**src/rtl/multdiv_result_reader_if.sv**
```systemverilog
// Handshake bundle between the multdiv datapath, the result buffer and writeback.
// The master side drives results in and accepts them out; the slave side is the buffer.
interface multdiv_result_reader_if #(
    parameter int DEPTH = 2,
    parameter int TAG_W = 5
);
    localparam int CNT_W = $clog2(DEPTH) + 1;

    logic             in_valid;
    logic             in_ready;
    logic [63:0]      in_data;
    logic             in_is_div;
    logic             in_div_zero;
    logic [TAG_W-1:0] in_tag;
    logic             out_valid;
    logic             out_ready;
    logic [31:0]      out_data;
    logic             out_exception;
    logic [TAG_W-1:0] out_tag;
    logic [CNT_W-1:0] count;

    modport master (
        output in_valid, in_data, in_is_div, in_div_zero, in_tag, out_ready,
        input  in_ready, out_valid, out_data, out_exception, out_tag, count
    );

    modport slave (
        input  in_valid, in_data, in_is_div, in_div_zero, in_tag, out_ready,
        output in_ready, out_valid, out_data, out_exception, out_tag, count
    );
endinterface

```
**src/rtl/multdiv_result_reader.sv**
```systemverilog
// Small FIFO reducing 64-bit multdiv results to a 32-bit writeback value plus exception flag.
// Optional same-cycle empty-queue bypass: define MULTDIV_RESULT_BYPASS_EN.
module multdiv_result_reader #(
    parameter int DEPTH = 2,
    parameter int TAG_W = 5
) (
    input  logic                    clk,
    input  logic                    reset,
    multdiv_result_reader_if.slave  bus
);
    localparam int PTR_W = $clog2(DEPTH);
    localparam int CNT_W = PTR_W + 1;

    // Bit 32 is the exception flag, bits 31:0 the writeback value.
    function automatic logic [32:0] reduce_result(
        input logic [63:0] raw,
        input logic        is_div,
        input logic        div_zero
    );
        logic [32:0] r;
        if (is_div) begin
            if (div_zero) begin
                r = {1'b1, 32'h0000_0000};
            end else begin
                r = {1'b0, raw[31:0]};
            end
        end else begin
            r = {~((raw[63:31] == {33{1'b0}}) || (raw[63:31] == {33{1'b1}})), raw[31:0]};
        end
        return r;
    endfunction

    logic [31:0]      data_mem_r [DEPTH];
    logic             exc_mem_r  [DEPTH];
    logic [TAG_W-1:0] tag_mem_r  [DEPTH];
    logic [PTR_W-1:0] wr_ptr_r;
    logic [PTR_W-1:0] rd_ptr_r;
    logic [CNT_W-1:0] count_r;

    logic [32:0]      in_reduced_s;
    logic             not_empty_s;
    logic             in_ready_s;
    logic             push_s;
    logic             write_s;
    logic             read_s;
    logic             out_valid_s;
    logic [32:0]      out_word_s;
    logic [TAG_W-1:0] out_tag_s;

    assign in_reduced_s = reduce_result(bus.in_data, bus.in_is_div, bus.in_div_zero);
    assign not_empty_s  = (count_r != {CNT_W{1'b0}});
    assign in_ready_s   = (count_r < CNT_W'(DEPTH));
    assign push_s       = bus.in_valid & in_ready_s;
    assign read_s       = not_empty_s & bus.out_ready;

`ifdef MULTDIV_RESULT_BYPASS_EN
    logic bypass_s;
    // An empty queue forwards the incoming result; it is stored only if writeback stalls.
    assign bypass_s    = ~not_empty_s & bus.in_valid;
    assign out_valid_s = not_empty_s | bypass_s;
    assign write_s     = push_s & ~(bypass_s & bus.out_ready);
`else
    assign out_valid_s = not_empty_s;
    assign write_s     = push_s;
`endif

    // Output select: head of storage, optional bypass, otherwise zeros.
    always_comb begin
        out_word_s = 33'h0_0000_0000;
        out_tag_s  = {TAG_W{1'b0}};
        if (not_empty_s) begin
            out_word_s = {exc_mem_r[rd_ptr_r], data_mem_r[rd_ptr_r]};
            out_tag_s  = tag_mem_r[rd_ptr_r];
        end
`ifdef MULTDIV_RESULT_BYPASS_EN
        else if (bypass_s) begin
            out_word_s = in_reduced_s;
            out_tag_s  = bus.in_tag;
        end
`endif
        else begin
            out_word_s = 33'h0_0000_0000;
            out_tag_s  = {TAG_W{1'b0}};
        end
    end

    // Pointer and occupancy tracking; full/empty come from count alone.
    always_ff @(posedge clk or negedge reset) begin
        if (!reset) begin
            wr_ptr_r <= {PTR_W{1'b0}};
            rd_ptr_r <= {PTR_W{1'b0}};
            count_r  <= {CNT_W{1'b0}};
        end else begin
            if (write_s) begin
                wr_ptr_r <= wr_ptr_r + PTR_W'(1'b1);
            end
            if (read_s) begin
                rd_ptr_r <= rd_ptr_r + PTR_W'(1'b1);
            end
            case ({write_s, read_s})
                2'b10:   count_r <= count_r + CNT_W'(1'b1);
                2'b01:   count_r <= count_r - CNT_W'(1'b1);
                default: count_r <= count_r;
            endcase
        end
    end

    // Entry storage; contents are deliberately left unreset.
    always_ff @(posedge clk) begin
        if (write_s) begin
            data_mem_r[wr_ptr_r] <= in_reduced_s[31:0];
            exc_mem_r[wr_ptr_r]  <= in_reduced_s[32];
            tag_mem_r[wr_ptr_r]  <= bus.in_tag;
        end
    end

    assign bus.in_ready      = in_ready_s;
    assign bus.out_valid     = out_valid_s;
    assign bus.out_data      = out_word_s[31:0];
    assign bus.out_exception = out_word_s[32];
    assign bus.out_tag       = out_tag_s;
    assign bus.count         = count_r;
endmodule

```
**src/flat_wrapper.sv**
```systemverilog
// flat-port wrapper written by rule: the top's interface ports become plain ports
module multdiv_result_reader_flat 
#(
    parameter int DEPTH = 2,
    parameter int TAG_W = 5
)
  (clk, reset, bus_in_valid, bus_in_data, bus_in_is_div, bus_in_div_zero, bus_in_tag, bus_out_ready, bus_in_ready, bus_out_valid, bus_out_data, bus_out_exception, bus_out_tag, bus_count);
  multdiv_result_reader_if #(.DEPTH(DEPTH), .TAG_W(TAG_W)) bus_i ();
  input  logic clk;
  input  logic reset;
  input wire logic [$bits(bus_i.in_valid)-1:0] bus_in_valid;
  input wire logic [$bits(bus_i.in_data)-1:0] bus_in_data;
  input wire logic [$bits(bus_i.in_is_div)-1:0] bus_in_is_div;
  input wire logic [$bits(bus_i.in_div_zero)-1:0] bus_in_div_zero;
  input wire logic [$bits(bus_i.in_tag)-1:0] bus_in_tag;
  input wire logic [$bits(bus_i.out_ready)-1:0] bus_out_ready;
  output wire logic [$bits(bus_i.in_ready)-1:0] bus_in_ready;
  output wire logic [$bits(bus_i.out_valid)-1:0] bus_out_valid;
  output wire logic [$bits(bus_i.out_data)-1:0] bus_out_data;
  output wire logic [$bits(bus_i.out_exception)-1:0] bus_out_exception;
  output wire logic [$bits(bus_i.out_tag)-1:0] bus_out_tag;
  output wire logic [$bits(bus_i.count)-1:0] bus_count;
  assign bus_i.in_valid = bus_in_valid;
  assign bus_i.in_data = bus_in_data;
  assign bus_i.in_is_div = bus_in_is_div;
  assign bus_i.in_div_zero = bus_in_div_zero;
  assign bus_i.in_tag = bus_in_tag;
  assign bus_i.out_ready = bus_out_ready;
  assign bus_in_ready = bus_i.in_ready;
  assign bus_out_valid = bus_i.out_valid;
  assign bus_out_data = bus_i.out_data;
  assign bus_out_exception = bus_i.out_exception;
  assign bus_out_tag = bus_i.out_tag;
  assign bus_count = bus_i.count;
  multdiv_result_reader #(.DEPTH(DEPTH), .TAG_W(TAG_W)) u_core (.clk(clk), .reset(reset), .bus(bus_i));
endmodule
```
**config.mk**
```make
export PLATFORM = ihp-sg13g2
export DESIGN_NAME = multdiv_result_reader_flat
export DESIGN_NICKNAME = d
export VERILOG_FILES = /design/src/rtl/multdiv_result_reader_if.sv /design/src/rtl/multdiv_result_reader.sv /design/src/flat_wrapper.sv
export SDC_FILE = /design/constraint.sdc
export NUM_CORES = 1
export LEC_CHECK = 0
export ABC_AREA = 1
export BUFFER_PORTS_ARGS = -buffer_cell sg13g2_buf_4
export CAP_MARGIN = 20
export CELL_PAD_IN_SITES_DETAIL_PLACEMENT = 0
export CELL_PAD_IN_SITES_GLOBAL_PLACEMENT = 2
export CORE_AREA = 18 18 180 151
export DETAILED_ROUTE_END_ITERATION = 10
export DIE_AREA = 0 0 198 169
export PLACE_DENSITY = 0.86
export SYNTH_ARGS = -nofsm -noshare
export SYNTH_HDL_FRONTEND = slang
export SYNTH_SLANG_ARGS = --single-unit
```
**constraint.sdc**
```tcl
create_clock -name clk -period 1.6 [get_ports clk]
set_input_delay 0.08 -clock clk [delete_from_list [all_inputs] [get_ports clk]]
set_output_delay 0.08 -clock clk [all_outputs]
set_load 0.01 [all_outputs]
```
== Word level (Yosys, flattened, before mapping) ==
Memories as Yosys holds them, arrays and structs flattened.
Cells that the tools add are included.
Widths: inputs -> output; s select.
Word-level totals
  bits in latches: 0
  flip-flop bits (word level): 4
  output and inout bits: 42
  memories kept: 3
  ROM bits: 0
  bits of input ports: 75
  memory bits (writable): 76
Memory list
  u_core.data_mem_r: depth 2, bits a word 32, rd ports 1, clocked after Yosys merged registers in 0, write ports 1, line multdiv_result_reader.sv:33  | logic [31:0] data_mem_r [DEPTH];
  u_core.tag_mem_r: depth 2, bits a word 5, rd ports 1, clocked after Yosys merged registers in 0, write ports 1, line multdiv_result_reader.sv:35  | logic [TAG_W-1:0] tag_mem_r [DEPTH];
  u_core.exc_mem_r: depth 2, bits a word 1, rd ports 1, clocked after Yosys merged registers in 0, write ports 1, line multdiv_result_reader.sv:34  | logic exc_mem_r [DEPTH];
Operators by class
  shift operators: 0
  bitwise logic cells: 3
  order comparisons: 1
  $add $sub $neg: 4
  divide/modulo/power cells: 0
  equality and inequality tests: 3
  multipliers: 0
  muxes and demuxes: 7
  reductions and logical operators: 4
Operators with widths (number)
  $mux 33: 3
  $eq 33x33->1 const B: 1
  $logic_not 33->1: 1
  $mux 5: 1
  $pmux 2 s2: 1
  $reduce_bool 2->1: 2
  $add 1x1->1 const B: 2
  $add 2x1->2 const B: 1
  $and 1x1->1: 2
  $eq 2x1->1 const B: 1
  $eq 2x2->1 const B: 1
  $lt 2x2->1 const B: 1
  $mux 1: 2
  $sub 2x1->2 const B: 1
  $logic_or 1x1->1: 1
  $not 1->1: 1

== Logic depth before layout (Yosys ltp) ==
Gate-level depths: netlist of run 1.
  depth after elaboration: 4
  mapped depth: 10

== Least setup slack after synthesis of run 1 ==
Ideal clock, no wire load.
  path kind: reg2reg
  from: register u_core.count_r[1], in the netlist u_core.bus.count[1]
  to: memory u_core.tag_mem_r[0][0]
  cell stages (with the launch flop): 7
  setup time: 0.122 ns
  period minus slack after synthesis: 0.918 ns
  slack: 0.682 ns
  arrival: 0.797 ns
  path through: dfrbpq_1 > nor2_2 > inv_2 > nor2_1 > buf_4 > buf_8 > mux2_1
Between the ends
  longest elaborated chain between the ends: 4
RTL lines
  start, declared: line multdiv_result_reader.sv:38  | logic [CNT_W-1:0] count_r;
  start signal, assigned: line multdiv_result_reader.sv:92  | count_r <= {CNT_W{1'b0}};
  start signal, assigned: line multdiv_result_reader.sv:101  | 2'b10: count_r <= count_r + CNT_W'(1'b1);
  start signal, assigned: line multdiv_result_reader.sv:102  | 2'b01: count_r <= count_r - CNT_W'(1'b1);
  $lt 2x2->1: line multdiv_result_reader.sv:52  | assign in_ready_s = (count_r < CNT_W'(DEPTH));
  $and 1x1->1: line multdiv_result_reader.sv:53  | assign push_s = bus.in_valid & in_ready_s;
  $mux 1: line multdiv_result_reader.sv:110  | if (write_s) begin
  $mux 1 (implied by the code): line multdiv_result_reader.sv:113  | tag_mem_r[wr_ptr_r] <= bus.in_tag;
  end, declared: line multdiv_result_reader.sv:35
Every way passes these cells.

== Worst setup path in the final report of run 1 ==
  from: register u_core.count_r[1], in the netlist u_core.bus.count[1]
  to: output bus_out_data[2]
Between the ends
  longest elaborated chain between the ends: 2
RTL lines
  $reduce_bool 2->1: line multdiv_result_reader.sv:51  | assign not_empty_s = (count_r != {CNT_W{1'b0}});
  $mux 33: line multdiv_result_reader.sv:71  | if (not_empty_s) begin
  end, declared: line flat_wrapper.sv:19  | output wire logic [$bits(bus_i.out_data)-1:0] bus_out_data;
Every way passes these cells.

==> results_dict.tcl, run 1 <==
set metrics [dict create \
    status "finished, violations left" \
    violations "fanout limit" \
    cts-buffers-inserted 17 \
    skew_ns 0.00549 \
    cts-htree-levels 4 \
    min_path_type "primary input to flop" \
    synth_commonest_cells "109 x o21ai_1, 80 x dfrbpq_1, 79 x inv_1, 67 x nand3_1, 40 x a21oi_1" \
    grt_overflow_total 0 \
    synth_area_leader_cell "dfrbpq_1" \
    report.final.hold_viol_count 0 \
    synth_cells 498 \
    crit_path_cell_trace "nor2_1, inv_1, buf_1, o21ai_1, a21oi_1, buf_4" \
    peakVddDrop_mv 17.6 \
    drive_above_1_share 0.192 \
    synth_cell_type_count 21 \
    worstPathRequired_ns 1.52 \
    antennaDiodeCount 0 \
    worstPathArrival_ns 1.33 \
    fmax_ghz 0.709 \
    place_inst 714 \
    max_slew_margin 0.893 \
    dp_hpwl_um 12900 \
    initial_utilization 0.358 \
    drv_cap 0 \
    routedWlPerCell_um 20.9 \
    postCtsSetupRepairBufs 0 \
    routed_via_density 4.95 \
    cts_root_buf "buf_8" \
    drc 0 \
    ys_ff_latch 80 \
    cts_tree "built" \
    setup_tns_ns 0 \
    fp.dieArea_mm2 0.0335 \
    critPathMaxStageDelay_ns 0.24 \
    final-seq-area_mm2 0.00392 \
    cts_buffer_depth 2 \
    p_per_area_mw_per_mm2 853 \
    drt-total-wl_um 16100 \
    yosysSeqAreaShare 0.526 \
    numPortBuffers 116 \
    startpoint_type "flop" \
    yosysWarnings 1 \
    fillerInstances 1192 \
    grt_pass1_wl_um 25500 \
    clkTransAtPathRegs_ns 0.03 \
    post-synth-top-count-cell "o21ai_1" \
    fin_crit_ns 1.41 \
    drtIter0Drc 113 \
    syn_to_final_growth_pct 49.6 \
    crit_type "flop to output port" \
    p_total_mw 9.51 \
    worst_slew_pin_slew_ns 0.268 \
    ant_nets 0 \
    finalSetupViolCount 0 \
    syn_area_mm2 0.00745 \
    synth_area_per_cell_um2 15.0 \
    ios 117 \
    whs_ns 0.0467 \
    grt_pass1_vias 4078 \
    core_mm2 0.0208 \
    final_nets 847 \
    first_pass_iters 4 \
    timing.final.crit_share 0.882 \
    place_congestion 0.508 \
    placed_area_mm2 0.00975 \
    grtUsageTotal 0.0667 \
    rows 34 \
    grt_setup_unrepaired "no" \
    tapCellCount 0 \
    synth_area_leaders "dfrbpq_1 53%, o21ai_1 13%, nand3_1 8.2%, inv_1 5.8%, a21oi_1 4.9%" \
    clock-sinks 80 \
    path_max_fanout 8 \
    clkLatencyLatePin_ns 0.29 \
    num_vias 3815 \
    grt_max_degree 17 \
    multi_input_area_mm2 0.00268 \
    netlist.area_leader.share 0.526 \
    finalMaxSlewViolations 0 \
    critPathCaptureType "output port" \
    final_cell_count_no_fill 770 \
    dieWidth_um 198 \
    antenna_found_initial 0 \
    drv_fanout 1 \
    final_area_mm2 0.0111 \
    cp_slowest_cell "dfrbpq_1" \
    leakagePower_nw 681 \
    synthFlopType "dfrbpq_1" \
    die_h_um 169 \
]
-- metrics by stage --
stage / util / setup slack [ns]
after floorplan: - / 0.682
after CTS: 0.536 / 0.101
final: 0.536 / 0.189
after global routing: 0.536 / 0.0318
after global placement: 0.469 / 0.418
after detailed placement: 0.469 / 0.361
-- placed cells by master, fill, tap and decap left out --
| cell type | n |
|---|---|
| nand2_1 | 38 |
| o21ai_1 | 109 |
| nand3_1 | 67 |
| a21oi_1 | 40 |
| dlygate4sd3_1 | 39 |
| buf_4 | 117 |
| inv_1 | 79 |
| xnor2_1 | 3 |
| nor2_1 | 30 |
| nand2b_1 | 2 |
| nor2b_1 | 2 |
| inv_2 | 1 |
| tiehi | 76 |
| buf_2 | 10 |
| buf_1 | 49 |
| dfrbpq_1 | 80 |
| nor3_1 | 1 |
| buf_8 | 2 |
| and2_1 | 1 |
| xor2_1 | 1 |
| buf_16 | 16 |
| mux2_1 | 5 |
| nor2_2 | 2 |
-- final timing paths --
kind	cells past startpoint	start	to	slack (ns)
setup / recovery	6	u_core.bus.count[1]$_DFFE_PN0P_	bus_out_data[2]	0.19
max in group asynchronous	2	reset	u_core.rd_ptr_r$_DFFE_PN0P_	1.22
hold / removal	4	bus_out_ready	u_core.bus.count[1]$_DFFE_PN0P_	0.05
min in group asynchronous	2	reset	u_core.bus.count[1]$_DFFE_PN0P_	0.36
hold reg to reg	2	u_core.data_mem_r[0][29]$_DFFE_PP_	u_core.data_mem_r[0][29]$_DFFE_PP_	0.30
setup reg to reg	7	u_core.bus.count[1]$_DFFE_PN0P_	u_core.data_mem_r[0][21]$_DFFE_PP_	0.34
-- logic make-up (layout without fill, tap and decap cells) --
logic type | count (synthesis) | count (layout) | share of synthesized area
compound gates | 149 | 149 | 0.181
xor+xnor | 4 | 4 | 0.00780
buf+inv | 116 | 313 | 0.113
flops | 80 | 80 | 0.526
mux | 5 | 5 | 0.0122
other cells | 1 | 76 | 0.000974
simple gates | 143 | 143 | 0.158
-- report_power, final --
| part | switching, mW | internal [mW] |
|---|---|---|
| clock network | 0.631 | 1.49 |
| registers | 0.236 | 3.95 |
| logic | 1.65 | 1.54 |
| total | 2.52 | 6.98 |
-- critical path, delay by kind of cell, from the launching register on --
| family | cells | cell delay, ns |
|---|---|---|
| DFF | 1 | 0.24 |
| and+or+nand+nor | 1 | 0.07 |
| AOI/OAI and AO/OA | 2 | 0.19 |
| buffers and inverters | 3 | 0.54 |
-- layout make-up --
class | count | share of cell area
inverters | 80 | 0.0393
clock buffers | 17 | 0.0673
tie cells | 76 | 0.0495
flip-flops and latches | 80 | 0.352
repair buffers | 216 | 0.252
multi-input cells | 301 | 0.240
-- state kept, by name, indices dropped and copies added (netlist names) --
| register | cells |
|---|---|
| u_core.tag_mem_r | 10 |
| u_core.bus.count | 2 |
| u_core.wr_ptr_r | 1 |
| u_core.exc_mem_r | 2 |
| u_core.rd_ptr_r | 1 |
| u_core.data_mem_r | 64 |
-- metal layers --
layer	track usage	share of wire	wire, um	vias up
Metal5	0	0	0	-
Metal4	0.00106	0.0086	138	0
Metal3	0.113	0.46	7420	24
Metal2	0.158	0.53	8540	1629
Metal1	-	-	-	2162
-- timing repair --
item                                   CTS  global route
endpoints found under the hold margin   79             0
hold buffers                            39             0
gates resized for setup                  0             1
setup endpoints to repair                0             4
Power figures use the tool's default switching activity.
==> run 2, diff against run 1 <==
--- a/config.mk
+++ b/config.mk
@@ -11,6 +11,7 @@
 export CELL_PAD_IN_SITES_DETAIL_PLACEMENT = 0
 export CELL_PAD_IN_SITES_GLOBAL_PLACEMENT = 2
 export CORE_AREA = 18 18 180 151
+export CTS_BUF_LIST = sg13g2_buf_16
 export DETAILED_ROUTE_END_ITERATION = 10
 export DIE_AREA = 0 0 198 169
 export PLACE_DENSITY = 0.86
==> run 2 against run 1 <==
Setup slack better by 0.058 ns. Die area unchanged. Critical path depth stayed put. Largest cell class unchanged. The run still ends with fanout limit unresolved.
==> results_dict.tcl, run 2 (synthesis gave the netlist of run 1 again) <==
set metrics [dict create \
    skew_ns 0.00549 \
    grt_setup_unrepaired "no" \
    drt-total-wl_um 15700 \
    initial_utilization 0.358 \
    critPathCaptureType "output port" \
    clkLatencyLatePin_ns 0.21 \
    crit_type "flop to output port" \
    cts_hold_buf 0 \
    post_cts_resized 0 \
    metal4_usage 0 \
    grtUsagemetal3 0.112 \
    top_usage_layer "Metal2" \
    rows 34 \
    clkTransAtPathRegs_ns 0.02 \
    worstPathArrival_ns 1.27 \
    route.metal4.wl_um 65 \
    largest_register_ffs 64 \
    path_max_fanout 8 \
    fillerInstances 1239 \
    clock-sinks 80 \
    wl_metal2_um 8230 \
    die_h_um 169 \
    min_path_type "primary input to flop" \
    mostFrequentLayoutCell "buf_4" \
    core_mm2 0.0208 \
    setup_tns_ns 0 \
    reg.largest.list "u_core.data_mem_r (64), u_core.tag_mem_r (10)" \
    tapCellCount 0 \
    p_per_area_mw_per_mm2 899 \
    cts-buffers-inserted 17 \
    antenna_found_initial 0 \
    report.final.hold_viol_count 0 \
    drtIter0Drc 96 \
    timing.rr.end "u_core.data_mem_r[0][21]$_DFFE_PP_" \
    top_register "u_core.data_mem_r" \
    leakagePower_nw 705 \
    finalMaxSlewViolations 0 \
    grt_use_metal2 0.151 \
    p_total_mw 9.46 \
    syn_to_final_growth_pct 41.3 \
    grtUsageTotal 0.0649 \
    fin_crit_ns 1.35 \
    fp.dieArea_mm2 0.0335 \
    postCtsSetupRepairBufs 0 \
    grt_pass1_vias 3948 \
    antennaDiodeCount 0 \
    grt_pass1_wl_um 24700 \
    startpoint_type "flop" \
    max_slew_margin 0.900 \
    worst_slew_pin_slew_ns 0.250 \
    dieWidth_um 198 \
    routed_via_density 5.01 \
    status "finished, violations left" \
    grt_overflow_total 0 \
    drv_fanout 1 \
    cts-htree-levels 4 \
    numPortBuffers 116 \
    worstPathRequired_ns 1.52 \
    r2r_slack_ns 0.37 \
    drc 0 \
    first_pass_iters 4 \
    drive_above_1_share 0.201 \
    fmax_ghz 0.739 \
    timing.final.crit_share 0.845 \
    final_nets 808 \
    whs_ns 0.0394 \
    cts_tree "built" \
    wl_metal3_um 7390 \
    dp_hpwl_um 12900 \
    holdPathStages 3 \
    violations "fanout limit" \
    num_vias 3660 \
    r2r_cells 7 \
    finalSetupViolCount 0 \
    r2r_start "u_core.bus.count[1]$_DFFE_PN0P_" \
    cts_root_buf "buf_16" \
    grt_max_degree 17 \
    ios 117 \
    ant_nets 0 \
    critPathCapture "bus_out_data[12]" \
    cts_buffer_depth 2 \
    place_congestion 0.508 \
    peakVddDrop_mv 37.9 \
    layout_common_cells "117 x buf_4, 109 x o21ai_1, 80 x dfrbpq_1" \
    startpoint "u_core.bus.count[1]$_DFFE_PN0P_" \
    drv_cap 0 \
    routedWlPerCell_um 21.4 \
]
-- run 2: metrics by stage --
stage / instances / cell area [um^2] / worst slack [ns] / utilization
floorplan: 573 / 7990 / 0.682 / -
global placement: 714 / 9750 / 0.418 / 0.469
detailed placement: 714 / 9750 / 0.361 / 0.469
CTS: 731 / 10500 / 0.183 / 0.506
global route: 731 / 10500 / 0.0809 / 0.506
finish: 731 / 10500 / 0.247 / 0.506
-- run 2: worst min path at each step --
stage | start | end | slack [ns]
2_1_floorplan | reset | u_core.bus.count[0]$_DFFE_PN0P_ | 0.18
3_3_place_gp | bus_in_data[13] | u_core.data_mem_r[0][13]$_DFFE_PP_ | 0.25
3_5_place_dp | bus_in_tag[3] | u_core.tag_mem_r[1][3]$_DFFE_PP_ | 0.26
4_1_cts | bus_in_data[30] | u_core.data_mem_r[1][30]$_DFFE_PP_ | 0.01
5_1_grt | bus_in_tag[2] | u_core.tag_mem_r[1][2]$_DFFE_PP_ | 0.02
6_report | bus_in_tag[3] | u_core.tag_mem_r[1][3]$_DFFE_PP_ | 0.04
-- run 2: routing by layer --
| metal | up-vias | share of wire |
|---|---|---|
| Metal1 | 2083 | - |
| Metal2 | 1555 | 0.52 |
| Metal3 | 22 | 0.47 |
| Metal4 | 0 | 0.0041 |
| Metal5 | - | 0 |
-- run 2: cell type report --
cell class | instances | area [um^2] | area share
tie | 76 | 552 | 0.0524
sequential | 80 | 3920 | 0.372
clock buffer | 17 | 771 | 0.0733
timing repair buffer | 177 | 2170 | 0.206
inverter | 80 | 437 | 0.0416
multi-input combinational | 301 | 2680 | 0.254
-- run 2: report_power, final --
part,switching (mW),total [mW],internal [mW]
combinational,1.63,3.11,1.48
sequential,0.233,4.19,3.96
clock,0.630,2.16,1.53
total,2.49,9.46,6.97
-- run 2: critical path, stage by stage (launching register included) --
cell	delay (ns)
dfrbpq_1	0.24
nor2_1	0.07
inv_1	0.19
buf_1	0.25
o21ai_1	0.09
a21oi_1	0.11
buf_4	0.12
==> run 3, diff against run 2 <==
--- a/config.mk
+++ b/config.mk
@@ -5,16 +5,16 @@
 export SDC_FILE = /design/constraint.sdc
 export NUM_CORES = 1
 export LEC_CHECK = 0
-export ABC_AREA = 1
+export ABC_AREA = 0
 export BUFFER_PORTS_ARGS = -buffer_cell sg13g2_buf_4
 export CAP_MARGIN = 20
 export CELL_PAD_IN_SITES_DETAIL_PLACEMENT = 0
 export CELL_PAD_IN_SITES_GLOBAL_PLACEMENT = 2
-export CORE_AREA = 18 18 180 151
+export CORE_AREA = 18 18 183 153
 export CTS_BUF_LIST = sg13g2_buf_16
 export DETAILED_ROUTE_END_ITERATION = 10
-export DIE_AREA = 0 0 198 169
-export PLACE_DENSITY = 0.86
+export DIE_AREA = 0 0 201 171
+export PLACE_DENSITY = 0.8
 export SYNTH_ARGS = -nofsm -noshare
 export SYNTH_HDL_FRONTEND = slang
 export SYNTH_SLANG_ARGS = --single-unit
==> constraint.sdc (replaced) <==
create_clock -name clk -period 1.3 [get_ports clk]
set_input_delay 0.065 -clock clk [delete_from_list [all_inputs] [get_ports clk]]
set_output_delay 0.065 -clock clk [all_outputs]
set_load 0.01 [all_outputs]
==> run 3 against run 2 <==
The flow still finishes with violations (fanout limit). Routed wire length is 1.4% lower. Utilization is 3.3 points lower. Synthesized cell count down 11%. Count of clock-buffer cells in the layout unchanged. Cell count is 7.8% lower. Sequential power up 24%. Die area rose by 2.7%. Via count is 5.6% lower. First-iteration DRC count decreased by 5.2%. Largest cell class unchanged. Largest power group unchanged.
==> results_dict.tcl, run 3 <==
set metrics [dict create \
    holdPathEnd "u_core.bus.count[1]$_DFFE_PN0P_" \
    post_cts_resized 0 \
    cts_buffer_depth 2 \
    top_register "u_core.data_mem_r" \
    grt_pass1_wl_um 24600 \
    cts-htree-levels 4 \
    cts_hold_buf 0 \
    drt-total-wl_um 15500 \
    dp_hpwl_um 12800 \
    worst_slew_pin_slew_ns 0.251 \
    die_h_um 171 \
    fp.dieArea_mm2 0.0344 \
    num_vias 3456 \
    grtUsageTotal 0.0633 \
    ant_nets 0 \
    worst-path-buf-inv 3 \
    min_path_type "primary input to flop" \
    ys_ff_latch 80 \
    worstPathArrival_ns 1.09 \
    mostFrequentLayoutCell "nand2_1" \
    hp-start "bus_out_ready" \
    synth_cell_type_count 28 \
    crit_family "buffers and inverters" \
    drive_above_1_share 0.223 \
    rows 35 \
    crit_path_cell_trace "nor2_1, buf_2, buf_1, a21oi_1, buf_4" \
    timing.final.crit_share 0.888 \
    core_mm2 0.0218 \
    first_pass_iters 4 \
    dieWidth_um 201 \
    initial_utilization 0.332 \
    leakagePower_nw 789 \
    r2r_slack_ns 0.25 \
    synthFlopType "dfrbpq_1" \
    place_congestion 0.583 \
    violations "fanout limit" \
    max_slew_margin 0.900 \
    cts_root_buf "buf_16" \
    fmax_ghz 0.866 \
    reg.largest.list "u_core.data_mem_r (64), u_core.tag_mem_r (10)" \
    antenna_found_initial 0 \
    timing.rr.end "u_core.tag_mem_r[1][4]$_DFFE_PP_" \
    critPathMaxStageDelay_ns 0.24 \
    layout_common_cells "137 x nand2_1, 117 x buf_4, 80 x dfrbpq_1" \
    holdPathStages 2 \
    cts-buffers-inserted 17 \
    grt_overflow_total 0 \
    synth_commonest_cells "137 x nand2_1, 80 x dfrbpq_1, 67 x o21ai_1, 40 x a21oi_1, 38 x nand2b_1" \
    crit_type "flop to output port" \
    numPortBuffers 116 \
    startpoint_type "flop" \
    tapCellCount 0 \
    p_per_area_mw_per_mm2 1090 \
    antennaDiodeCount 0 \
    drv_fanout 1 \
    synth_area_leaders "dfrbpq_1 54%, nand2_1 14%, o21ai_1 8.4%, a21oi_1 5.0%, nand2b_1 4.8%" \
    largest_register_ffs 64 \
    utilization 0.473 \
    drtIter0Drc 91 \
    critPathCaptureType "output port" \
    peakVddDrop_mv 24.3 \
    syn_to_final_growth_pct 42.5 \
    ios 117 \
    grt_setup_unrepaired "no" \
    drv_cap 0 \
    routedWlPerCell_um 22.9 \
    grt_max_degree 17 \
    clkTransAtPathRegs_ns 0.02 \
    clock-sinks 80 \
    synth_area_leader_cell "dfrbpq_1" \
    finalMaxSlewViolations 0 \
    drc 0 \
    finalSetupViolCount 0 \
    routed_via_density 5.13 \
    netlist.area_leader.share 0.542 \
    synth_cells 445 \
    report.final.hold_viol_count 0 \
    r2r_start "u_core.bus.count[1]$_DFFE_PN0P_" \
    synth_area_per_cell_um2 16.2 \
    grt_pass1_vias 3892 \
    cts_tree "built" \
    clkLatencyLatePin_ns 0.21 \
    worstPathRequired_ns 1.24 \
    status "finished, violations left" \
    r2r_cells 5 \
    fin_crit_ns 1.15 \
    postCtsSetupRepairBufs 0 \
    setup_tns_ns 0 \
    yosysSeqAreaShare 0.542 \
    cp_slowest_cell "dfrbpq_1" \
    whs_ns 0.0291 \
    skew_ns 0.00409 \
    syn_area_mm2 0.00723 \
    post-synth-top-count-cell "nand2_1" \
    final_nets 751 \
    yosysWarnings 1 \
    path_max_fanout 8 \
]
## run 3: cell types whose count changed in the layout (fill, tap and decap cells not counted), moves of 6 or more
cell	previous run	this run
nand2_1	38	137
o21ai_1	109	67
nand4_1	0	10
nor2_1	30	2
buf_1	50	41
nand2b_1	2	38
inv_1	79	5
nand3_1	67	0
nor4_1	0	6
## run 3: where the power goes
group / total, mW / internal (mW) / switching, mW
clock network: 2.66 / 1.88 / 0.779
logic: 3.36 / 1.73 / 1.63
registers: 5.18 / 4.82 / 0.358
## run 3: area by class of cell
type                    instances  area, um^2
multi-input cells             328        2920
inverters                       5        27.2
clock buffers                  17         771
tie cells                      76         552
repair buffers                168        2120
flip-flops and latches         80        3920
fillers                      1305       11500
## run 3: through the flow
step           area, um^2  setup slack (ns)  cells  power [mW]
3_3_place_gp         9530             0.284    657        8.59
4_1_cts             10300            0.0920    674        11.4
6_report            10300             0.146    674        11.2
3_5_place_dp         9530             0.240    657        8.65
2_1_floorplan        7770             0.469    520        7.02
5_1_grt             10300           0.00236    674        11.9
## run 3: how the worst max path moves through the flow
stage                                               start                                 end  slack (ns)  depth (start not counted)
final                     u_core.bus.count[1]$_DFFE_PN0P_                      bus_out_tag[3]        0.15                          5
after global routing          u_core.rd_ptr_r$_DFFE_PN0P_                    bus_out_data[17]       0.002                          5
after CTS                 u_core.bus.count[1]$_DFFE_PN0P_                      bus_out_tag[3]        0.09                          5
after detailed placement  u_core.bus.count[1]$_DFFE_PN0P_  u_core.data_mem_r[1][18]$_DFFE_PP_        0.24                          5
after global placement    u_core.bus.count[1]$_DFFE_PN0P_    u_core.tag_mem_r[1][4]$_DFFE_PP_        0.28                          5
after floorplan           u_core.bus.count[1]$_DFFE_PN0P_    u_core.tag_mem_r[1][0]$_DFFE_PP_        0.47                          5
## run 3: layer usage
metal | track usage | vias to the layer above | routed length [um]
Metal2 | 0.144 | 1516 | 8010
Metal1 | - | 1936 | -
Metal4 | 0 | 0 | 24
Metal3 | 0.112 | 4 | 7420
Metal5 | 0 | - | 0
## run 3: kinds of logic after synthesis
logic type / synth area share
xor gates and xnor gates: 0.00402
and+or+nand+nor: 0.237
DFF: 0.542
AOI/OAI and AO/OA: 0.137
other: 0.00100
buffers and inverters: 0.0537
muxes: 0.0251
